**src/rtl/multicycle_control_fsm.sv**
```systemverilog
// rtl/multicycle_control_fsm.sv - multicycle RISC-V control sequencer with memory handshake
// Optional retired-instruction counter built when MCFSM_INSTRET_EN is defined.
module multicycle_control_fsm #(
    parameter int MEM_TIMEOUT = 15
) (
    input  logic        clk,
    input  logic        rst_n,
    input  logic [6:0]  op,
    input  logic [2:0]  funct3,
    input  logic        zero,
    input  logic        mem_ready,
    output logic        mem_req,
    output logic        mem_we,
    output logic        adr_src,
    output logic        ir_we,
    output logic        pc_we,
    output logic        reg_we,
    output logic [1:0]  alu_src_a,
    output logic [1:0]  alu_src_b,
    output logic [1:0]  alu_op,
    output logic [1:0]  result_src,
    output logic        illegal_op,
    output logic        mem_err
`ifdef MCFSM_INSTRET_EN
    ,
    output logic [31:0] instret
`endif
);

    typedef enum logic [3:0] {
        S_FETCH, S_DECODE, S_EXEC_R, S_EXEC_I, S_MEM_ADDR, S_MEM_RD,
        S_MEM_WR, S_WB_ALU, S_WB_MEM, S_BRANCH, S_JUMP, S_TRAP
    } state_t;

    typedef struct packed {
        logic       mem_req;
        logic       mem_we;
        logic       adr_src;
        logic       pc_we;
        logic       reg_we;
        logic [1:0] alu_src_a;
        logic [1:0] alu_src_b;
        logic [1:0] alu_op;
        logic [1:0] result_src;
    } ctrl_t;

    localparam logic [6:0] OP_R      = 7'b0110011;
    localparam logic [6:0] OP_I      = 7'b0010011;
    localparam logic [6:0] OP_LOAD   = 7'b0000011;
    localparam logic [6:0] OP_STORE  = 7'b0100011;
    localparam logic [6:0] OP_BRANCH = 7'b1100011;
    localparam logic [6:0] OP_JAL    = 7'b1101111;
    localparam logic [6:0] OP_JALR   = 7'b1100111;
    localparam logic [7:0] WAIT_LAST = 8'(MEM_TIMEOUT - 1);

    // Moore control word for the state being entered; registered on the transition edge.
    function automatic ctrl_t ctrl_of(input state_t s, input logic is_jalr, input logic is_link);
        ctrl_t c;
        c = '0;
        case (s)
            S_FETCH: begin
                c.mem_req    = 1'b1;
                c.alu_src_b  = 2'b10;
                c.result_src = 2'b10;
            end
            S_DECODE: begin
                c.alu_src_a = 2'b01;
                c.alu_src_b = 2'b01;
            end
            S_EXEC_R: begin
                c.alu_src_a = 2'b10;
                c.alu_op    = 2'b10;
            end
            S_EXEC_I: begin
                c.alu_src_a = 2'b10;
                c.alu_src_b = 2'b01;
                c.alu_op    = 2'b10;
            end
            S_MEM_ADDR: begin
                c.alu_src_a = 2'b10;
                c.alu_src_b = 2'b01;
            end
            S_MEM_RD: begin
                c.mem_req = 1'b1;
                c.adr_src = 1'b1;
            end
            S_MEM_WR: begin
                c.mem_req = 1'b1;
                c.mem_we  = 1'b1;
                c.adr_src = 1'b1;
            end
            S_WB_ALU: begin
                c.reg_we = 1'b1;
                if (is_link) begin
                    c.alu_src_a = 2'b01;
                    c.alu_src_b = 2'b10;
                end
            end
            S_WB_MEM: begin
                c.reg_we     = 1'b1;
                c.result_src = 2'b01;
            end
            S_BRANCH: begin
                c.alu_src_a = 2'b10;
                c.alu_op    = 2'b01;
            end
            S_JUMP: begin
                c.pc_we = 1'b1;
                if (is_jalr) begin
                    c.alu_src_a  = 2'b10;
                    c.alu_src_b  = 2'b01;
                    c.result_src = 2'b10;
                end
            end
            default: c = '0;
        endcase
        return c;
    endfunction

    state_t     r_state;
    state_t     w_next;
    ctrl_t      r_ctrl;
    logic       r_run;
    logic       r_illegal;
    logic       r_mem_err;
    logic [7:0] r_wait;
    logic       w_in_mem;
    logic       w_timeout;
    logic       w_fetch_done;
    logic       w_branch_take;
    logic       w_retire;

    always_comb begin
        w_in_mem      = r_run && (r_state == S_FETCH || r_state == S_MEM_RD || r_state == S_MEM_WR);
        w_timeout     = w_in_mem && !mem_ready && (r_wait == WAIT_LAST);
        w_fetch_done  = r_run && (r_state == S_FETCH) && mem_ready;
        w_branch_take = (r_state == S_BRANCH) && (funct3[0] ? !zero : zero);
        w_retire      = (r_state == S_WB_ALU) || (r_state == S_WB_MEM) || (r_state == S_BRANCH) ||
                        ((r_state == S_MEM_WR) && mem_ready);
        w_next        = r_state;
        // The first cycle out of reset only loads the FETCH control word.
        if (!r_run) begin
            w_next = S_FETCH;
        end else if (w_timeout) begin
            w_next = S_TRAP;
        end else begin
            case (r_state)
                S_FETCH:    w_next = mem_ready ? S_DECODE : S_FETCH;
                S_DECODE: begin
                    case (op)
                        OP_R:              w_next = S_EXEC_R;
                        OP_I:              w_next = S_EXEC_I;
                        OP_LOAD, OP_STORE: w_next = S_MEM_ADDR;
                        OP_BRANCH:         w_next = (funct3[2:1] == 2'b00) ? S_BRANCH : S_TRAP;
                        OP_JAL, OP_JALR:   w_next = S_JUMP;
                        default:           w_next = S_TRAP;
                    endcase
                end
                S_EXEC_R:   w_next = S_WB_ALU;
                S_EXEC_I:   w_next = S_WB_ALU;
                S_MEM_ADDR: w_next = (op == OP_STORE) ? S_MEM_WR : S_MEM_RD;
                S_MEM_RD:   w_next = mem_ready ? S_WB_MEM : S_MEM_RD;
                S_MEM_WR:   w_next = mem_ready ? S_FETCH : S_MEM_WR;
                S_WB_ALU:   w_next = S_FETCH;
                S_WB_MEM:   w_next = S_FETCH;
                S_BRANCH:   w_next = S_FETCH;
                S_JUMP:     w_next = S_WB_ALU;
                default:    w_next = S_TRAP;
            endcase
        end
    end

`ifdef MCFSM_INSTRET_EN
    logic [31:0] r_instret;
`endif

    always_ff @(posedge clk) begin
        if (!rst_n) begin
            r_state   <= S_FETCH;
            r_ctrl    <= '0;
            r_run     <= 1'b0;
            r_wait    <= '0;
            r_illegal <= 1'b0;
            r_mem_err <= 1'b0;
`ifdef MCFSM_INSTRET_EN
            r_instret <= '0;
`endif
        end else begin
            r_run   <= 1'b1;
            r_state <= w_next;
            r_ctrl  <= ctrl_of(w_next, op == OP_JALR, r_state == S_JUMP);
            r_wait  <= (w_in_mem && !mem_ready) ? r_wait + 8'd1 : 8'd0;
            if (w_timeout) begin
                r_mem_err <= 1'b1;
            end
            if (w_next == S_TRAP) begin
                r_illegal <= 1'b1;
            end
`ifdef MCFSM_INSTRET_EN
            if (w_retire) begin
                r_instret <= r_instret + 32'd1;
            end
`endif
        end
    end

    assign mem_req    = r_ctrl.mem_req;
    assign mem_we     = r_ctrl.mem_we;
    assign adr_src    = r_ctrl.adr_src;
    assign reg_we     = r_ctrl.reg_we;
    assign alu_src_a  = r_ctrl.alu_src_a;
    assign alu_src_b  = r_ctrl.alu_src_b;
    assign alu_op     = r_ctrl.alu_op;
    assign result_src = r_ctrl.result_src;
    assign ir_we      = w_fetch_done;
    assign pc_we      = r_ctrl.pc_we | w_fetch_done | w_branch_take;
    assign illegal_op = r_illegal;
    assign mem_err    = r_mem_err;
`ifdef MCFSM_INSTRET_EN
    assign instret    = r_instret;
`else
    logic w_unused;
    assign w_unused = w_retire;
`endif

endmodule
```
**config.mk**
```make
export PLATFORM = ihp-sg13g2
export DESIGN_NAME = multicycle_control_fsm
export DESIGN_NICKNAME = d
export VERILOG_FILES = /design/src/rtl/multicycle_control_fsm.sv
export SDC_FILE = /design/constraint.sdc
export NUM_CORES = 1
export LEC_CHECK = 0
export BUFFER_PORTS_ARGS = -buffer_cell sg13g2_buf_4
export CAP_MARGIN = 20
export CORE_MARGIN = 22
export CORE_UTILIZATION = 50
export DETAILED_ROUTE_END_ITERATION = 10
export PLACE_DENSITY_LB_ADDON = 0.2
export REMOVE_ABC_BUFFERS = 1
export SETUP_SLACK_MARGIN = 0.02
export SLEW_MARGIN = 20
export SYNTH_ARGS = -nofsm -noshare
export SYNTH_HDL_FRONTEND = slang
export SYNTH_SLANG_ARGS = --single-unit
```
**constraint.sdc**
```tcl
create_clock -name clk -period 1.45 [get_ports clk]
set_input_delay 0.29 -clock clk [delete_from_list [all_inputs] [get_ports clk]]
set_output_delay 0.29 -clock clk [all_outputs]
set_load 0.02 [all_outputs]
```
==> flow_metrics.env, run 1 <==
export IMPL_tightest_slew_ns=0.2624
export IMPL_setup_viol=6
export IMPL_required_ns=1.16
export IMPL_worstPathMaxFanout=7
export IMPL_crit_chain="xnor2_1, o21ai_1, nand3_1, buf_1, nand4_1, nor2_2, nand3_1, inv_1, or3_1, buf_4"
export IMPL_synth_cell_types=37
export IMPL_dpl_cell_count=311
export IMPL_die_w_um=122.3
export IMPL_clk_pin_slew_ns=0.05
export IMPL_die_h_um=122.3
export IMPL_fp_coreArea_um2=5879
export IMPL_rsz0062_at_grt="true"
export IMPL_power_uw=1692
export IMPL_synthFlopType="dfrbpq_1"
export IMPL_layout_commonest_cell="buf_1"
export IMPL_drc=0
export IMPL_end_kind="output port"
export IMPL_powerDensity_nw_per_um2=379.6
export IMPL_stdcell_count=332
export IMPL_fin_util_pct=75.83
export IMPL_dr_pass1_iters=4
export IMPL_post_route_period_util_pct=124.2
export IMPL_gp_congestion=0.5336
export IMPL_taps=0
export IMPL_synth_seq_area_share_pct=44.79
export IMPL_synth_area_per_cell_um2=15.71
export IMPL_rrSetupSlack_ns=-0.04
export IMPL_initial_core_util_pct=52.10
export IMPL_critical_path_class="flop to output port"
export IMPL_num_vias=1679
export IMPL_fin_crit_ns=1.801
export IMPL_synthToLayoutAreaGrowth_pct=45.56
export IMPL_ir_drop_mv=2.788
export IMPL_maxSlewHeadroom_pct=89.54
export IMPL_ios=30
export IMPL_fin_worst_skew_ns=0.002994
export IMPL_path_common_cell="nand3_1"
export IMPL_wl_per_cell_um=18.94
export IMPL_first_global_vias=1779
export IMPL_ant_nets=0
export IMPL_cts_sinks=28
export IMPL_antenna_diode_count=0
export IMPL_portBuffers=29
export IMPL_cts_buffers=5
export IMPL_layout_common_cells="buf_1 (83), buf_4 (33), tiehi (28)"
export IMPL_cts_tree="built"
export IMPL_clock_path_buffers=2
export IMPL_grtUsageTotal_pct=6.196
export IMPL_clockRootBuffer="buf_4"
export IMPL_critPathLaunchType="flop"
export IMPL_viasPerCell=5.057
export IMPL_antenna_found_initial=0
export IMPL_drive_above_1_share_pct=22.29
export IMPL_wl_mm=6.288
export IMPL_insertion_delay_ns=0.19
export IMPL_syn_inst=195
export IMPL_post_dp_cell_area_um2=4037
export IMPL_final_setup_worst_slack_ns=-0.3507
export IMPL_grt_overflow=0
export IMPL_synth_seq_cells=28
export IMPL_fmax_mhz=555.3
export IMPL_cp_slowest_cell="dfrbpq_2"
export IMPL_hpwl_mm=4.813
export IMPL_yosysWarnings=1
export IMPL_drv_slew=0
export IMPL_hp_class="input pin to flop"
export IMPL_max_stage_delay_ns=0.25
export IMPL_worstPathArrival_ns=1.51
export IMPL_fin_nets=348
export IMPL_dieArea_um2=14950
export IMPL_first_iter_violations=51
export IMPL_rows=20
export IMPL_grt_first_pass_wirelength_mm=10.33
export IMPL_p_leak_uw=0.1184
export IMPL_final_area_um2=4458
export IMPL_grt_max_degree=9
export IMPL_drv_fanout=0
export IMPL_hold_viol=0
export IMPL_outcome="finished with violations"
export IMPL_syn_area_um2=3063
export IMPL_htreeDepth=2
export IMPL_maxCapViolCount=0
export IMPL_violations="setup timing"
==> final cells by class <==
class | instances | area, µm²
inverters | 16 | 88.91
tie cells | 28 | 203.2
fillers | 266 | 1421
flip-flops and latches | 28 | 1377
repair buffers | 123 | 1219
clock buffers | 5 | 72.58
multi-input cells | 132 | 1497
==> sequential cells by signal (all words and copies together) (netlist names), 2 cells and up <==
signal and count:
alu_op 2, alu_src_a 2, alu_src_b 2, r_state 4, r_wait 8, result_src 2
==> cell usage after synthesis, drive strengths merged, types with 2 or more instances <==
master	number	share of area [%]
a21o	3	1.2
a21oi	14	4.3
a221oi	3	1.4
a22oi	3	1.1
and2	4	1.2
and3	3	1.2
and4	4	1.9
buf	18	7.1
dfrbpq	28	45
inv	16	2.9
nand2	8	2.0
nand2b	10	3.1
nand3	6	1.8
nand3b	3	1.2
nand4	8	2.8
nor2	19	4.6
nor2b	2	0.71
nor3	5	1.5
nor4	9	3.6
o21ai	10	3.0
or3	3	1.2
or4	2	0.95
xnor2	6	2.8
xor2	5	2.4
==> layer usage <==
metal / routed length (µm) / track usage, %
Metal2: 3539 / 17.08
Metal3: 2497 / 8.461
Metal4: 251 / 0.4279
Metal5: 0 / 0
==> per-stage QoR <==
step	TNS [ns]	hold WS, ns	setup slack [ns]
after floorplan	-0.5394	0.2989	-0.3218
after global placement	-1.262	0.2859	-0.1829
after detailed placement	-2.032	0.3007	-0.2469
after CTS	-1.146	0.2827	-0.2877
after global routing	-1.967	0.2804	-0.5068
final	-0.7628	0.2891	-0.3507
==> where the power goes <==
group	switching [µW]	internal (µW)
clock	145	127
combinational	162	171
sequential	10.6	1080
total	318	1370
==> worst max-delay path, delay by kind of cell, from the launching register on <==
kind,cells,cell delay (ns)
buffers and inverters,3,0.26
flip-flops,1,0.25
AND/OR/NAND/NOR,5,0.59
AO/OA/AOI/OAI,1,0.11
XOR/XNOR,1,0.13
==> final timing paths <==
check / endpoint / startpoint / depth (start not counted)
hold / removal: alu_op[0] / rst_n / 2
setup reg to reg: alu_src_a[1] / r_state[0] / 11
hold reg to reg: illegal_op / illegal_op / 2
setup / recovery: pc_we / r_state[0] / 10
==> timing repair <==
item,4_1_cts,5_1_grt
endpoints found under the setup margin,12,16
setup buffers,24,13
pin swaps,11,16
gates resized for setup,13,23
hold endpoints to repair,0,0
hold buffers,0,0
==> cells by family (layout without fill, tap and decap cells) <==
group           after synthesis  count (layout)  share of synthesized area (%)
xor+xnor                     11              11                          5.213
mux                           1               1                         0.5924
simple gates                 87              87                          28.20
other cells                   1              28                         0.2370
flops                        28              28                          44.79
buf+inv                      34             144                          9.953
compound gates               33              33                          11.02
No activity file was read; power rests on OpenSTA's default activity.
==> inputs of run 2 (changes only) <==
--- a/config.mk
+++ b/config.mk
@@ -9,10 +9,10 @@
 export CAP_MARGIN = 20
 export CORE_MARGIN = 22
 export CORE_UTILIZATION = 50
+export CTS_BUF_LIST = sg13g2_buf_8
 export DETAILED_ROUTE_END_ITERATION = 10
 export PLACE_DENSITY_LB_ADDON = 0.2
-export REMOVE_ABC_BUFFERS = 1
-export SETUP_SLACK_MARGIN = 0.02
+export SETUP_SLACK_MARGIN = 0.15
 export SLEW_MARGIN = 20
 export SYNTH_ARGS = -nofsm -noshare
 export SYNTH_HDL_FRONTEND = slang
==> flow_metrics.env, run 2 (same netlist as run 1, synthesis figures left out) <==
export IMPL_outcome="finished with violations"
export IMPL_violations="setup timing"
export IMPL_die_w_um=122.3
export IMPL_post_route_period_util_pct=119.9
export IMPL_drv_slew=0
export IMPL_end_kind="flop"
export IMPL_dr_pass1_iters=4
export IMPL_worstPathMaxFanout=6
export IMPL_grt_first_pass_wirelength_mm=9.792
export IMPL_hold_buffers=0
export IMPL_largest_register_ffs=8
export IMPL_cp_endpoint="mem_req"
export IMPL_gp_congestion=0.5336
export IMPL_metal4_length_um=227
export IMPL_fin_setup_tns_ns=-2.733
export IMPL_layout_commonest_cell="buf_1"
export IMPL_die_h_um=122.3
export IMPL_rrSetupSlack_ns=-0.29
export IMPL_fmax_mhz=575.1
export IMPL_first_global_vias=1693
export IMPL_synthToLayoutAreaGrowth_pct=46.62
export IMPL_grt_max_degree=9
export IMPL_htreeDepth=2
export IMPL_ant_nets=0
export IMPL_clk_pin_slew_ns=0.03
export IMPL_hp_class="input pin to flop"
export IMPL_ir_drop_mv=2.854
export IMPL_rsz0062_at_grt="true"
export IMPL_startpoint="r_state[1]"
export IMPL_rows=20
export IMPL_setup_viol=12
export IMPL_wl_metal2_mm=3.596
export IMPL_required_ns=1.46
export IMPL_hold_viol=0
export IMPL_powerDensity_nw_per_um2=415.1
export IMPL_fp_coreArea_um2=5879
export IMPL_num_vias=1717
export IMPL_antenna_found_initial=0
export IMPL_hpwl_mm=4.736
export IMPL_cts_tree="built"
export IMPL_fin_crit_ns=1.739
export IMPL_insertion_delay_ns=0.14
export IMPL_antenna_diode_count=0
export IMPL_drive_above_1_share_pct=23.48
export IMPL_portBuffers=29
export IMPL_wl_mm=6.173
export IMPL_viasPerCell=5.235
export IMPL_grt_overflow=0
export IMPL_r2r_start="r_state[1]"
export IMPL_top_regs="r_wait (8), r_state (4)"
export IMPL_drc=0
export IMPL_drv_fanout=0
export IMPL_maxCapViolCount=0
export IMPL_final_area_um2=4491
export IMPL_wl_per_cell_um=18.82
export IMPL_ios=30
export IMPL_final_setup_worst_slack_ns=-0.2888
export IMPL_maxSlewHeadroom_pct=91.31
export IMPL_fin_nets=344
export IMPL_p_leak_uw=0.1200
export IMPL_post_dp_cell_area_um2=4048
export IMPL_cts_sinks=28
export IMPL_dieArea_um2=14950
export IMPL_critical_path_class="flop to flop"
export IMPL_taps=0
export IMPL_wl_metal3_mm=2.349
export IMPL_initial_core_util_pct=52.10
export IMPL_clock_path_buffers=2
export IMPL_grtUsageTotal_pct=5.906
export IMPL_fillers=268
export IMPL_first_iter_violations=101
export IMPL_worstPathArrival_ns=1.75
export IMPL_tightest_slew_ns=0.2179
export IMPL_critPathLaunchType="flop"
export IMPL_cts_buffers=5
export IMPL_reg2reg_depth=16
export IMPL_clockRootBuffer="buf_8"
export IMPL_fin_worst_skew_ns=0.001733
export IMPL_r2r_end="mem_req"
export IMPL_regMostFlops="r_wait"
export IMPL_layout_common_cells="buf_1 (74), tiehi (28), buf_4 (27)"
export IMPL_fin_util_pct=76.39
[run 2: cell count changes in the layout (fill, tap and decap cells not counted), moves of 4 or more]
cell and change:
buf_1 -9, buf_4 -6, buf_2 +4, buf_8 +7
[run 2: final cells by class]
type	instances	area, µm²	share of cell area [%]
inverter	16	90.72	2.020
tie	28	203.2	4.525
sequential	28	1377	30.67
multi-input combinational	132	1479	32.93
timing repair buffer	119	1223	27.23
clock buffer	5	117.9	2.626
[run 2: how the worst min path moves through the flow]
stage	from	end	slack [ns]	depth (start not counted)
6_report	rst_n	r_run	0.26	1
5_1_grt	rst_n	r_run	0.25	1
4_1_cts	rst_n	r_run	0.25	1
3_5_place_dp	illegal_op	illegal_op	0.29	2
3_3_place_gp	illegal_op	illegal_op	0.29	2
2_1_floorplan	r_wait[7]	r_wait[7]	0.30	2
[run 2: report_power, final]
group	internal, µW	switching [µW]
Combinational	185	168
Clock	254	167
Sequential	1080	9.47
Total	1520	344
[run 2: metrics by stage]
stage | std cells | setup WS (ns) | hold WS (ns) | total power [µW]
6_report | 328 | -0.2888 | 0.2593 | 1864
3_5_place_dp | 306 | -0.2058 | 0.2855 | 1374
3_3_place_gp | 306 | -0.1719 | 0.2855 | 1367
5_1_grt | 328 | -0.4036 | 0.2509 | 1927
2_1_floorplan | 222 | -0.1837 | 0.2989 | 1272
4_1_cts | 323 | -0.2713 | 0.2527 | 1845
[run 2: worst max-delay path, cell delays in order (launching register included)]
cell and delay, ns:
dfrbpq_2 0.21, buf_8 0.09, xnor2_1 0.08, o21ai_1 0.10, nand3_1 0.07, buf_1 0.08, nand4_1 0.15, buf_1 0.11
buf_1 0.06, buf_1 0.07, buf_1 0.06, buf_1 0.06, buf_2 0.08, buf_8 0.08, xnor2_1 0.10, nand2b_1 0.12
a21oi_2 0.08
[run 2: timing repair]
| item | 4_1_cts | 5_1_grt |
|---|---|---|
| pin swaps | 15 | 22 |
| gates resized for setup | 18 | 14 |
| endpoints found under the setup margin | 18 | 19 |
| setup buffers | 12 | 5 |
[run 2: layer usage]
layer   GRT usage (%)  vias to the layer above  part of all wire (%)
Metal1              -                      936                     -
Metal4         0.1317                        0                   3.7
Metal2          16.19                      730                    58
Metal3          8.337                       51                    38
Metal5              0                        -                     0
==> inputs of run 3 (changes only) <==
--- a/config.mk
+++ b/config.mk
@@ -5,6 +5,7 @@
 export SDC_FILE = /design/constraint.sdc
 export NUM_CORES = 1
 export LEC_CHECK = 0
+export ABC_CLOCK_PERIOD_IN_PS = 1600
 export BUFFER_PORTS_ARGS = -buffer_cell sg13g2_buf_4
 export CAP_MARGIN = 20
 export CORE_MARGIN = 22
==> constraint.sdc (replaced) <==
create_clock -name clk -period 1.6 [get_ports clk]
set_input_delay 0.32 -clock clk [delete_from_list [all_inputs] [get_ports clk]]
set_output_delay 0.32 -clock clk [all_outputs]
set_load 0.02 [all_outputs]
==> flow_metrics.env, run 3 (same netlist as run 1, synthesis figures left out) <==
export IMPL_clockRootBuffer="buf_8"
export IMPL_dieArea_um2=14950
export IMPL_post_route_period_util_pct=110.3
export IMPL_cts_sinks=28
export IMPL_p_leak_uw=0.1264
export IMPL_grtUsageTotal_pct=5.665
export IMPL_ant_nets=0
export IMPL_powerDensity_nw_per_um2=383.9
export IMPL_htreeDepth=2
export IMPL_viasPerCell=5.206
export IMPL_cp_slowest_cell="dfrbpq_2"
export IMPL_fin_nets=322
export IMPL_ios=30
export IMPL_reg2reg_depth=10
export IMPL_wl_mm=5.885
export IMPL_drc=0
export IMPL_fp_coreArea_um2=5879
export IMPL_setup_viol=2
export IMPL_rrSetupSlack_ns=0.05
export IMPL_worstPathMaxFanout=6
export IMPL_dr_pass1_iters=4
export IMPL_maxCapViolCount=0
export IMPL_layout_commonest_cell="buf_1"
export IMPL_outcome="finished with violations"
export IMPL_violations="setup timing"
export IMPL_antenna_diode_count=0
export IMPL_gp_congestion=0.5316
export IMPL_max_stage_delay_ns=0.21
export IMPL_rsz0062_at_grt="true"
export IMPL_grt_first_pass_wirelength_mm=9.266
export IMPL_hp_class="input pin to flop"
export IMPL_cts_buffers=5
export IMPL_first_iter_violations=77
export IMPL_grt_max_degree=9
export IMPL_end_kind="output port"
export IMPL_ir_drop_mv=7.785
export IMPL_drive_above_1_share_pct=25.16
export IMPL_maxSlewHeadroom_pct=91.75
export IMPL_top_regs="r_wait (8), r_state (4)"
export IMPL_drv_fanout=0
export IMPL_tightest_slew_ns=0.2070
export IMPL_hpwl_mm=4.539
export IMPL_fin_setup_tns_ns=-0.3099
export IMPL_fmax_mhz=566.6
export IMPL_r2r_end="alu_src_b[0]"
export IMPL_clock_path_buffers=2
export IMPL_critPathLaunchType="flop"
export IMPL_num_vias=1593
export IMPL_hold_buffers=0
export IMPL_fin_worst_skew_ns=0.001312
export IMPL_insertion_delay_ns=0.14
export IMPL_final_setup_worst_slack_ns=-0.1648
export IMPL_first_global_vias=1587
export IMPL_worstPathArrival_ns=1.44
export IMPL_critPathBufInv=5
export IMPL_critical_path_class="flop to output port"
export IMPL_initial_core_util_pct=52.10
export IMPL_die_h_um=122.3
export IMPL_cts_tree="built"
export IMPL_grt_overflow=0
export IMPL_r2r_start="r_state[2]"
export IMPL_clk_pin_slew_ns=0.03
export IMPL_min_path_cells=1
export IMPL_layout_common_cells="buf_1 (54), tiehi (28), buf_4 (27)"
export IMPL_min_delay_start="rst_n"
export IMPL_power_uw=1660
export IMPL_synthToLayoutAreaGrowth_pct=41.17
export IMPL_path_delay_family="simple AND/OR/NAND/NOR gates"
export IMPL_die_w_um=122.3
export IMPL_antenna_found_initial=0
export IMPL_taps=0
export IMPL_regMostFlops="r_wait"
export IMPL_crit_chain="buf_8, inv_1, o21ai_1, buf_1, and3_1, or3_1, a21oi_2, nand3_1, inv_2, or3_1, buf_8"
export IMPL_rows=20
export IMPL_required_ns=1.28
export IMPL_drv_slew=0
export IMPL_portBuffers=29
export IMPL_hold_viol=0
export IMPL_wl_per_cell_um=19.23
export IMPL_largest_register_ffs=8
export IMPL_whs_endpoint="r_run"
export IMPL_fin_crit_ns=1.765
export IMPL_dp_slack_ns=-0.1278
==> run 3: changes by cell type in the layout (fill, tap and decap cells not counted), sizes merged <==
cell,before,now
buf,124,102
==> run 3: timing repair <==
| action | 4_1_cts | 5_1_grt |
|---|---|---|
| setup endpoints to repair | 11 | 14 |
| setup buffers | 6 | 8 |
| pin swaps | 19 | 19 |
| gates resized for setup | 13 | 21 |
==> run 3: through the flow <==
step / cells / area [µm²] / hold WS, ns / utilization, %
6_report: 306 / 4324 / 0.2756 / 73.55
5_1_grt: 306 / 4324 / 0.2681 / 73.55
4_1_cts: 298 / 4151 / 0.2703 / 70.62
3_5_place_dp: 287 / 3910 / 0.2853 / 66.51
3_3_place_gp: 287 / 3910 / 0.2853 / 66.51
2_1_floorplan: 222 / 3271 / 0.2989 / -
==> run 3: how the worst max path moves through the flow <==
stage                     from    end  slack (ns)  depth (start not counted)
floorplan                op[0]  pc_we       -0.09                          9
global placement         op[0]  pc_we       -0.09                         10
detailed placement       op[0]  pc_we       -0.13                         11
CTS                 r_state[0]  pc_we       -0.13                         10
global route        r_state[0]  pc_we       -0.26                         10
finish              r_state[2]  pc_we       -0.16                         11
==> run 3: report_power, final <==
group / internal [µW] / switching [µW] / total (µW)
clock: 231 / 153 / 384
combinational: 146 / 141 / 287
sequential: 980 / 9.30 / 989
total: 1360 / 303 / 1660
==> run 3: area by class of cell <==
cell class / instances / area, µm²
Sequential cell: 28 / 1379
Fill cell: 279 / 1555
Tie cell: 28 / 203.2
Timing Repair Buffer: 97 / 1060
Clock buffer: 5 / 117.9
Inverter: 16 / 92.53
Multi-Input combinational cell: 132 / 1471
==> run 3: layer usage <==
| layer | global-route usage (%) | vias up | wire length, µm |
|---|---|---|---|
| Metal3 | 8.140 | 28 | 2393 |
| Metal4 | 0.1975 | 0 | 147 |
| Metal1 | - | 892 | - |
| Metal5 | 0 | - | 0 |
| Metal2 | 15.27 | 673 | 3345 |
==> run 3: worst reg2reg max path, stage by stage (launching register included) <==
cell	delay, ns
dfrbpq_2	0.21
buf_8	0.09
or2_1	0.10
nor4_2	0.04
a221oi_1	0.18
buf_1	0.12
nand4_1	0.18
buf_2	0.16
o21ai_1	0.10
nand4_1	0.13
a22oi_1	0.09
